## src/rtl/ro_freq_meter.sv

```systemverilog
// ro_freq_meter: gated, saturating edge counter for one of N_CH ring oscillators.
// Define RO_FM_CONT_EN to enable continuous re-arming via ui_in[7].
module ro_freq_meter #(
  parameter int N_CH     = 4,
  parameter int CNT_W    = 16,
  parameter int WIN_LOG2 = 10
) (
  input  logic            clk,
  input  logic            rst_n,
  input  logic [N_CH-1:0] ro_in,
  input  logic [7:0]      ui_in,
  output logic [7:0]      uo_out
);
  typedef enum logic [1:0] {IDLE, ARM, GATE, LATCH} state_t;
  state_t state_q, state_d;
  logic [N_CH-1:0] s1_q, s2_q, s3_q, pulse_q, s1_d, s2_d, s3_d, pulse_d;
  logic [3:0] ch_q, ch_d;
  logic [CNT_W-1:0] cnt_q, cnt_d, result_q, result_d;
  logic [WIN_LOG2-1:0] win_q, win_d;
  logic done_q, done_d, ovf_q, ovf_d, start_q, start_d;
  logic start, cont, pulse_sel, busy;
  logic [15:0] pulse_ext;
  logic [23:0] res_ext;
`ifdef RO_FM_CONT_EN
  assign cont = ui_in[7];
`else
  logic unused_cont;
  assign unused_cont = ui_in[7];
  assign cont = 1'b0;
`endif
  // zero-padding makes channels >= N_CH read as a constant-0 input
  assign pulse_ext = 16'(pulse_q);
  assign pulse_sel = pulse_ext[ch_q];
  assign res_ext = 24'(result_q);
  assign start = ui_in[0] & ~start_q;
  assign busy = state_q != IDLE;
  always_comb begin
    s1_d = ro_in;
    s2_d = s1_q;
    s3_d = s2_q;
    pulse_d = s2_q & ~s3_q;
    start_d = ui_in[0];
    state_d = state_q;
    ch_d = ch_q;
    cnt_d = cnt_q;
    result_d = result_q;
    win_d = win_q;
    done_d = done_q;
    ovf_d = ovf_q;
    case (state_q)
      IDLE: if (start) begin
        ch_d = ui_in[4:1];
        cnt_d = '0;
        done_d = 1'b0;
        ovf_d = 1'b0;
        state_d = ARM;
      end
      ARM: begin
        win_d = '0;
        state_d = GATE;
      end
      GATE: begin
        win_d = win_q + 1'b1;
        if (pulse_sel) begin
          if (&cnt_q) ovf_d = 1'b1;
          else cnt_d = cnt_q + 1'b1;
        end
        if (&win_q) state_d = LATCH;
      end
      LATCH: begin
        result_d = cnt_q;
        done_d = 1'b1;
        state_d = cont ? ARM : IDLE;
        if (cont) begin
          cnt_d = '0;
          ch_d = ui_in[4:1];
        end
      end
      default: state_d = IDLE;
    endcase
  end
  always_ff @(posedge clk) begin
    if (!rst_n) begin
      state_q <= IDLE;
      s1_q <= '0;
      s2_q <= '0;
      s3_q <= '0;
      pulse_q <= '0;
      start_q <= 1'b0;
      ch_q <= '0;
      cnt_q <= '0;
      result_q <= '0;
      win_q <= '0;
      done_q <= 1'b0;
      ovf_q <= 1'b0;
    end else begin
      state_q <= state_d;
      s1_q <= s1_d;
      s2_q <= s2_d;
      s3_q <= s3_d;
      pulse_q <= pulse_d;
      start_q <= start_d;
      ch_q <= ch_d;
      cnt_q <= cnt_d;
      result_q <= result_d;
      win_q <= win_d;
      done_q <= done_d;
      ovf_q <= ovf_d;
    end
  end
  always_comb
    uo_out = ui_in[6:5] == 2'd0 ? res_ext[7:0] :
             ui_in[6:5] == 2'd1 ? res_ext[15:8] :
             ui_in[6:5] == 2'd2 ? res_ext[23:16] :
             {busy, done_q, ovf_q, 1'b0, ch_q};
endmodule

```

## config.mk

```make
export PLATFORM = asap7
export DESIGN_NAME = ro_freq_meter
export DESIGN_NICKNAME = d
export VERILOG_FILES = /design/src/rtl/ro_freq_meter.sv
export SDC_FILE = /design/constraint.sdc
export NUM_CORES = 1
export LEC_CHECK = 0
export ABC_CLOCK_PERIOD_IN_PS = 310
export BUFFER_PORTS_ARGS = -buffer_cell BUFx2_ASAP7_75t_R
export CAP_MARGIN = 20
export CORE_UTILIZATION = 35
export CORNER = TC
export DETAILED_ROUTE_END_ITERATION = 7
export PLACE_DENSITY = 0.5
export REMOVE_ABC_BUFFERS = 1
export SLEW_MARGIN = 15
export SYNTH_ARGS = -nofsm -noshare
export SYNTH_HDL_FRONTEND = slang
export SYNTH_SLANG_ARGS = --single-unit
```

## constraint.sdc

```tcl
# times in ps, capacitances in fF
create_clock -name clk -period 310 [get_ports clk]
set_input_delay 46.5 -clock clk [delete_from_list [all_inputs] [get_ports clk]]
set_output_delay 46.5 -clock clk [all_outputs]
set_load 5 [all_outputs]
```

After elaboration in Yosys (flattened, before gate mapping)
Cells that the tools add are included.
{"block": "totals", "elab_cells": 60, "input_bits": 14, "output_inout_bits": 8, "romBits": 0, "ramBits": 0, "latchBits": 0, "memories": 0, "reg_bits": 67}
{"block": "op_classes", "reduce_logical": 13, "n_mux": 18, "n_bitwise": 4, "n_shift": 0, "order_cmp": 1, "multipliers": 0, "eq_ne": 10, "div": 0, "n_addsub": 2}
{"op": "2-to-1 mux 16 bit", "count": 3}
{"op": "one-hot mux 16 bit (2 select lines)", "count": 1}
{"op": "2-to-1 mux 8 bit", "count": 3}
{"op": "one-hot mux 10 bit (2 select lines)", "count": 1}
{"op": "adder 16 x 1 -> 16 bit (second input constant)", "count": 1}
{"op": "AND reduction 16 bit", "count": 1}
{"op": "adder 10 x 1 -> 10 bit (second input constant)", "count": 1}
{"op": "!= test 2 bit (second input constant)", "count": 5}
{"op": "AND reduction 10 bit", "count": 1}
{"op": "one-hot mux 2 bit (4 select lines)", "count": 1}
{"op": "AND reduction 4 bit", "count": 2}
{"op": "nonzero test 2 bit", "count": 4}
{"op": "equality test 2 bit (second input constant)", "count": 3}
{"op": "AND reduction 2 bit", "count": 3}
{"op": "less-than comparator 4 x 5 -> 1 bit (second input constant)", "count": 1}
{"op": "AND 4 bit", "count": 1}
{"op": "binary-select mux 1 bit (select 4 bit)", "count": 1}
{"op": "equality test 2 x 1 -> 1 bit (second input constant)", "count": 2}
{"op": "logical NOT 2 bit", "count": 2}
{"op": "2-to-1 mux 1 bit", "count": 4}
{"op": "2-to-1 mux 2 bit", "count": 2}
{"op": "NOT 4 bit", "count": 1}
{"op": "one-hot mux 1 bit (2 select lines)", "count": 2}
{"op": "AND 1 bit", "count": 1}
{"op": "NOT 1 bit", "count": 1}

Depth between registers and ports, before layout
Gate-level depths: netlist (run 1).
{"block": "logic_depth", "word_depth": 4, "depth_mapped": 8, "ltp_nobuf": 6}

Worst setup path after synthesis (run 1)
No wires, ideal clock.
{"block": "synth_path", "path_kind": "reg2reg", "from": "reg cnt_q[2]", "to": "reg cnt_q[14]", "period_less_slack_ps": 289.2, "arrival_time_ps": 269.1, "path_buffers": 1, "stages_incl_launch_ff": 8, "setup_ps": 20.2, "setup_slack_ps": 20.8, "cell_sequence": "DFFHQNx1 -> OR4x1 -> OR4x1 -> NOR2x1 -> AO21x1 -> BUFx6f -> AO21x1 -> AND3x2"}
{"block": "synth_via", "elab_chain_len": 4, "elab_cells_between_ends": 7, "classes_between": "add/sub (1); eq/ne (1); mux (3); reduce/logical (2)"}
{"item": "from (decl)", "line_no": "18", "rtl": "logic [CNT_W-1:0] cnt_q, cnt_d, result_q, result_d;"}
{"item": "from (signal assigned)", "line_no": "104", "rtl": "cnt_q <= cnt_d;"}
{"item": "adder 16 x 1 -> 16 bit", "line_no": "66", "rtl": "else cnt_d = cnt_q + 1'b1;"}
{"item": "2-to-1 mux 16 bit", "line_no": "65", "rtl": "if (&cnt_q) ovf_d = 1'b1;"}
{"item": "2-to-1 mux 16 bit", "line_no": "64", "rtl": "if (pulse_sel) begin"}
{"item": "one-hot mux 16 bit (2 select lines)", "line_no": "50", "rtl": "case (state_q)"}
Parallel ways exist; a longest one is shown, timed or not. The select of a mux whose other input is x is not followed.
A chain may end at the register's enable or synchronous reset.

Final worst setup path (run 1)
{"block": "layout_path", "from": "reg state_q[1]", "to": "out uo_out[7]"}
{"block": "layout_via", "elab_chain_len": 4}
{"item": "from (decl)", "line_no": "15", "rtl": "state_t state_q, state_d;"}
{"item": "from (signal assigned)", "line_no": "97", "rtl": "state_q <= state_d;"}
{"item": "nonzero test 2 bit", "line_no": "36", "rtl": "assign busy = state_q != IDLE;"}
{"item": "2-to-1 mux 8 bit", "line_no": "114", "rtl": "ui_in[6:5] == 2'd2 ? res_ext[23:16] :"}
{"item": "2-to-1 mux 8 bit", "line_no": "113", "rtl": "ui_in[6:5] == 2'd1 ? res_ext[15:8] :"}
{"item": "2-to-1 mux 8 bit", "line_no": "112", "rtl": "uo_out = ui_in[6:5] == 2'd0 ? res_ext[7:0] :"}
{"item": "to (decl)", "line_no": "12", "rtl": "output logic [7:0] uo_out"}
Every way passes these cells.

==> results of run 1 <==
==> final cells by class <==
cell class / instances / area share, %
well taps: 82 / 4.537
repair buffers: 49 / 7.607
flip-flops and latches: 67 / 37.07
clock buffers: 15 / 5.145
inverters: 52 / 4.315
multi-input cells: 217 / 41.11
clock inverters: 1 / 0.2213
==> sequential cells by signal (all words and copies together) (netlist names) <==
register	count
ch_q	4
cnt_q	16
done_q	1
ovf_q	1
pulse_q	4
result_q	16
s1_q	4
s2_q	4
s3_q	4
start_q	1
state_q	2
win_q	10
==> repair_timing <==
action,CTS,global route
gates resized for setup,1,1
endpoints found under the setup margin,1,2
setup buffers,1,0
hold endpoints to repair,4,0
cloned,0,0
hold buffers,4,0
==> metrics by stage <==
stage          hold slack [ps]  setup slack (ps)  cell area, sq um
3_5_place_dp             49.20             7.424             49.56
2_1_floorplan            48.35             3.387             43.46
4_1_cts                  7.477             2.357             52.78
5_1_grt                  4.754             5.483             52.71
6_report                 10.86             18.88             52.71
3_3_place_gp             49.23             8.462             49.56
==> cell families (layout without fill, tap and decap cells) <==
group | after synthesis | count (layout) | synth area share (%)
XOR/XNOR | 1 | 1 | 0.3553
buffers and inverters | 72 | 117 | 8.753
AO/OA/AOI/OAI | 93 | 93 | 23.13
flip-flops | 67 | 67 | 43.28
AND/OR/NAND/NOR | 123 | 123 | 24.48
==> synthesized netlist by cell type <==
library cell | instances | share of area [%]
DFFHQNx1 | 67 | 43
INVx1 | 52 | 5.0
OA211x2 | 37 | 9.6
NAND2x1 | 35 | 6.8
AND3x1 | 22 | 4.3
OA21x2 | 19 | 4.3
BUFx2 | 17 | 2.7
AND2x2 | 15 | 2.9
OR3x1 | 15 | 2.9
AO21x1 | 14 | 2.7
NOR2x1 | 13 | 2.5
OR2x2 | 8 | 1.6
OR4x1 | 8 | 1.8
OAI21x1 | 7 | 1.8
AO32x2 | 5 | 1.5
AOI21x1 | 5 | 1.3
AND4x1 | 3 | 0.68
AO32x1 | 3 | 0.78
BUFx6f | 3 | 0.97
AND3x2 | 2 | 0.45
AOI211x1 | 2 | 0.78
AND5x1 | 1 | 0.26
AOI221x1 | 1 | 0.45
NAND3x1 | 1 | 0.36
XOR2x2 | 1 | 0.36
==> final timing paths <==
path                   start         to  cells after the start
setup reg to reg    cnt_q[3]   cnt_q[8]                      6
setup / recovery  state_q[1]  uo_out[7]                      5
hold reg to reg      s1_q[1]    s2_q[1]                      1
hold / removal      ui_in[0]    start_q                      2
==> routing by layer <==
layer	track usage, %	up-vias	part of all wire [%]
M7	0	-	0
M3	10.89	134	46
M1	-	1294	-
M2	13.89	1680	44
M6	0	0	0
M5	2.968	0	3.9
M4	1.589	27	6.3
==> power breakdown <==
part | internal, uW | total (uW) | switching, uW
clock network | 180 | 279 | 99.2
registers | 262 | 266 | 4.23
logic | 25.3 | 57.2 | 31.9
total | 467 | 603 | 135
==> flow_metrics.env, run 1 <==
export IMPL_crit_slowest_cell="DFFHQNx1"
export IMPL_drt_iter0_drc=75
export IMPL_root_buffer="BUFx4"
export IMPL_routed_wl_microns=825
export IMPL_final_util_pct=42.19
export IMPL_p_per_area_mw_per_mm2=11430
export IMPL_area_delta_synth_final_pct=16.76
export IMPL_vdd_drop_max_mv=5.555
export IMPL_seq_area_frac_synth_pct=43.28
export IMPL_post_route_period_util_pct=93.91
export IMPL_crit_chain="BUFx6f, AND2x2, NAND2x1, AO32x1, BUFx3"
export IMPL_p_leak_uw=0.05056
export IMPL_grt_pass1_vias=2852
export IMPL_cts_max_path_buffers=2
export IMPL_drcViolationCount=0
export IMPL_wl_m2_microns=360
export IMPL_ys_warnings_count=1
export IMPL_insertion_delay_ps=63
export IMPL_crit_type="flop to primary output"
export IMPL_tritoncts="built"
export IMPL_final_setup_skew_ps=3.937
export IMPL_worstMarginPinSlew_ps=102.3
export IMPL_syn_area_sq_um=45.14
export IMPL_htreeDepth=3
export IMPL_hpwl_microns=573.8
export IMPL_layoutNonFillerInstCount=483
export IMPL_run_status="finished clean"
export IMPL_grt_pass1_wl_microns=1332
export IMPL_ioPinCount=22
export IMPL_filler_cell_count=657
export IMPL_gp_congestion=0.5265
export IMPL_finalSetupViolCount=0
export IMPL_coreArea_sq_um=124.9
export IMPL_drtAntennaViolNets=0
export IMPL_vias=3135
export IMPL_slowest_delay_ps=60
export IMPL_cap_violations=0
export IMPL_wl_per_cell_microns=1.708
export IMPL_layout_commonest_cell="DFFHQNx1"
export IMPL_die_x_microns=13.36
export IMPL_cts_sinks=67
export IMPL_max_slew_margin_pct=68.03
export IMPL_register_area_sq_um=19.54
export IMPL_crit_family="flip-flops"
export IMPL_wl_m4_microns=52
export IMPL_viasPerCell=6.491
export IMPL_wl_m3_microns=379
export IMPL_cp_start_kind="flop"
export IMPL_ys_ff_latch=67
export IMPL_drtPass1Iterations=4
export IMPL_cp_end_kind="primary output"
export IMPL_grt_total_usage_pct=5.945
export IMPL_final_cell_mix="DFFHQNx1 (67), INVx1 (52), OA211x2 (37)"
export IMPL_drv_slew=0
export IMPL_rsz0062_at_grt="false"
export IMPL_portBuffers=20
export IMPL_die_h_microns=13.36
export IMPL_syn_area_per_cell_sq_um=0.1268
export IMPL_max_freq_mhz=3435
export IMPL_arrival_ps=245
export IMPL_synth_distinct_cells=25
export IMPL_path_buf_inv=2
export IMPL_cts_made_buffers=9
export IMPL_crit_required_ps=264
export IMPL_crit_fanout=6
export IMPL_min_period_ps=291.1
export IMPL_antenna_cells=0
export IMPL_path_clk_slew_ps=22
export IMPL_final_setup_tns_ps=0
export IMPL_r2r_slack_ps=28
export IMPL_dp_cells=463
export IMPL_syn_inst=356
export IMPL_nets=410
export IMPL_grt_max_degree=34
export IMPL_row_count=41
export IMPL_hold_viol_final=0
export IMPL_hold_class="input port to flop"
export IMPL_drive_above_1_share_pct=38.15
export IMPL_overflow=0
export IMPL_finalPower_uw=602.6
export IMPL_dieArea_sq_um=178.4
export IMPL_multi_input_area_sq_um=21.67
export IMPL_start_util_pct=36.13
(Power assumes the default switching activity.)
==> run 2: changes to the inputs <==
- CTS_BUF_LIST: default -> BUFx8_ASAP7_75t_R
- PLACE_DENSITY: 0.5 -> 0.53
==> run 2 against run 1 <==
  * Global-route usage down 0.17 points
  * Flip-flop and latch count unchanged
  * Critical path depth up 1
  * Clock power down 18%
  * Sequential share of layout area up 0.54 points
  * Sequential power about the same
  * Highest routed layer unchanged
  * Core utilization down 0.61 points
  * Non-clock buffer count down 7
==> flow_metrics.env, run 2 (same netlist as run 1, synthesis figures left out) <==
export IMPL_cts_made_buffers=9
export IMPL_p_switching_uw=143.7
export IMPL_pwr_share_clk_pct=41.4
export IMPL_drv_slew=0
export IMPL_p_sw_share_pct=26.04
export IMPL_max_freq_mhz=3352
export IMPL_post_route_period_util_pct=96.23
export IMPL_min_from="ro_in[2]"
export IMPL_top_layer="M5"
export IMPL_filler_cell_count=632
export IMPL_fin_ws_ps=11.68
export IMPL_gp_congestion=0.5351
export IMPL_hold_viol_final=0
export IMPL_holdPathEnd="s1_q[2]"
export IMPL_reg_top3="cnt_q x16, result_q x16, win_q x10"
export IMPL_grt_pass1_vias=2837
export IMPL_worstMarginPinSlew_ps=118.2
export IMPL_cts_sinks=67
export IMPL_r2r_start="cnt_q[3]"
export IMPL_hold_class="input port to flop"
export IMPL_htreeDepth=3
export IMPL_coreArea_sq_um=124.9
export IMPL_cts_setup_buffers=0
export IMPL_drtPass1Iterations=4
export IMPL_die_x_microns=13.36
export IMPL_cp_end_kind="flop"
export IMPL_area_delta_synth_final_pct=15.08
export IMPL_ioPinCount=22
export IMPL_crit_required_ps=350
export IMPL_die_h_microns=13.36
export IMPL_max_slew_margin_pct=63.05
export IMPL_insertion_delay_ps=54
export IMPL_grt_total_usage_pct=5.779
export IMPL_wl_per_cell_microns=1.676
export IMPL_root_buffer="BUFx8"
export IMPL_drtAntennaViolNets=0
export IMPL_pwr_share_seq_pct=48.6
export IMPL_crit_fanout=10
export IMPL_crit_type="flop to flop"
export IMPL_grt_max_degree=36
export IMPL_preCtsSetupSlack_ps=9.706
export IMPL_run_status="finished clean"
export IMPL_cap_violations=0
export IMPL_cts_resized=0
export IMPL_wl_m3_microns=372
export IMPL_final_setup_skew_ps=3.353
export IMPL_rsz0062_at_grt="false"
export IMPL_row_count=41
export IMPL_r2r_slack_ps=12
export IMPL_tritoncts="built"
export IMPL_reg2reg_depth=6
export IMPL_overflow=0
export IMPL_min_period_ps=298.3
export IMPL_final_setup_tns_ps=0
export IMPL_hpwl_microns=575.5
export IMPL_layout_commonest_cell="DFFHQNx1"
export IMPL_routed_wl_microns=798
export IMPL_holdPathStages=2
export IMPL_start_util_pct=36.13
export IMPL_viasPerCell=6.403
export IMPL_ctsHoldBuffers=0
export IMPL_wl_m2_microns=354
export IMPL_vias=3048
export IMPL_layoutNonFillerInstCount=476
export IMPL_wl_m4_microns=43
export IMPL_dieArea_sq_um=178.4
export IMPL_path_clk_slew_ps=17
export IMPL_drive_above_1_share_pct=36.80
export IMPL_finalSetupViolCount=0
export IMPL_pwr_share_comb_pct=10.0
export IMPL_grt_pass1_wl_microns=1293
export IMPL_drcViolationCount=0
export IMPL_nets=403
export IMPL_cts_max_path_buffers=2
export IMPL_p_per_area_mw_per_mm2=10620
export IMPL_cp_start_kind="flop"
export IMPL_final_cell_mix="DFFHQNx1 (67), INVx1 (52), OA211x2 (37)"
export IMPL_vdd_drop_max_mv=6.285
export IMPL_portBuffers=20
export IMPL_arrival_ps=339
export IMPL_dp_cells=460
export IMPL_antenna_cells=0
export IMPL_drt_iter0_drc=55
export IMPL_rr_endpoint="cnt_q[8]"
export IMPL_p_leak_uw=0.04915
export IMPL_p_int_uw=408.0
run 2: cell count changes in the layout (fill, tap and decap cells not counted), moves of 3 or more:
cell    delta
BUFx3      -6
BUFx24     -3
BUFx8     +10
BUFx2      -4
BUFx4      -9
run 2: stage by stage:
stage	hold slack [ps]	instance area, sq um	utilization, %	total power (uW)
4_1_cts	9.049	51.95	41.58	556.5
5_1_grt	7.209	51.95	41.58	568.1
3_5_place_dp	48.86	49.41	39.55	332.4
2_1_floorplan	48.35	43.46	-	314.5
6_report	10.45	51.95	41.58	551.7
3_3_place_gp	49.12	49.41	39.55	332.2
run 2: routing by layer:
layer	GRT usage [%]	up-vias
M7	0	-
M6	0	0
M5	2.922	0
M4	1.633	20
M3	10.91	90
M2	13.00	1658
M1	-	1280
run 2: area by class of cell:
| cell class | instances | area, sq um | share of cell area, % |
|---|---|---|---|
| Clock buffer | 10 | 1.750 | 3.368 |
| Clock inverter | 6 | 0.7873 | 1.516 |
| Inverter | 52 | 2.274 | 4.378 |
| Multi-Input combinational cell | 217 | 21.65 | 41.68 |
| Sequential cell | 67 | 19.54 | 37.61 |
| Tap cell | 82 | 2.391 | 4.603 |
| Timing Repair Buffer | 42 | 3.558 | 6.848 |
run 2: worst max-delay path, cell delays in order (launching register included):
cell and delay, ps:
DFFHQNx1 55, OR4x1 55, OR4x1 47, NOR2x1 20, AO21x1 48, OA21x2 37, OA21x2 21
run 2: worst max-delay path by stage:
stage                     startpoint   endpoint  slack, ps  cells after the start
after floorplan           state_q[1]   cnt_q[2]          3                      6
after global placement      cnt_q[3]   cnt_q[8]         10                      6
after detailed placement    cnt_q[3]   cnt_q[8]         10                      6
after CTS                 state_q[1]  uo_out[7]          9                      5
after global routing      state_q[1]  uo_out[7]          3                      5
final                       cnt_q[3]   cnt_q[8]         12                      6
run 2: power by group through the flow:
stage / registers [uW] / clock network (uW) / logic (uW)
floorplan: 278 / 0 / 36.1
global placement: 277 / 0 / 55.4
detailed placement: 277 / 0 / 55.5
CTS: 268 / 232 / 55.5
global route: 268 / 241 / 58.3
finish: 268 / 228 / 55.0
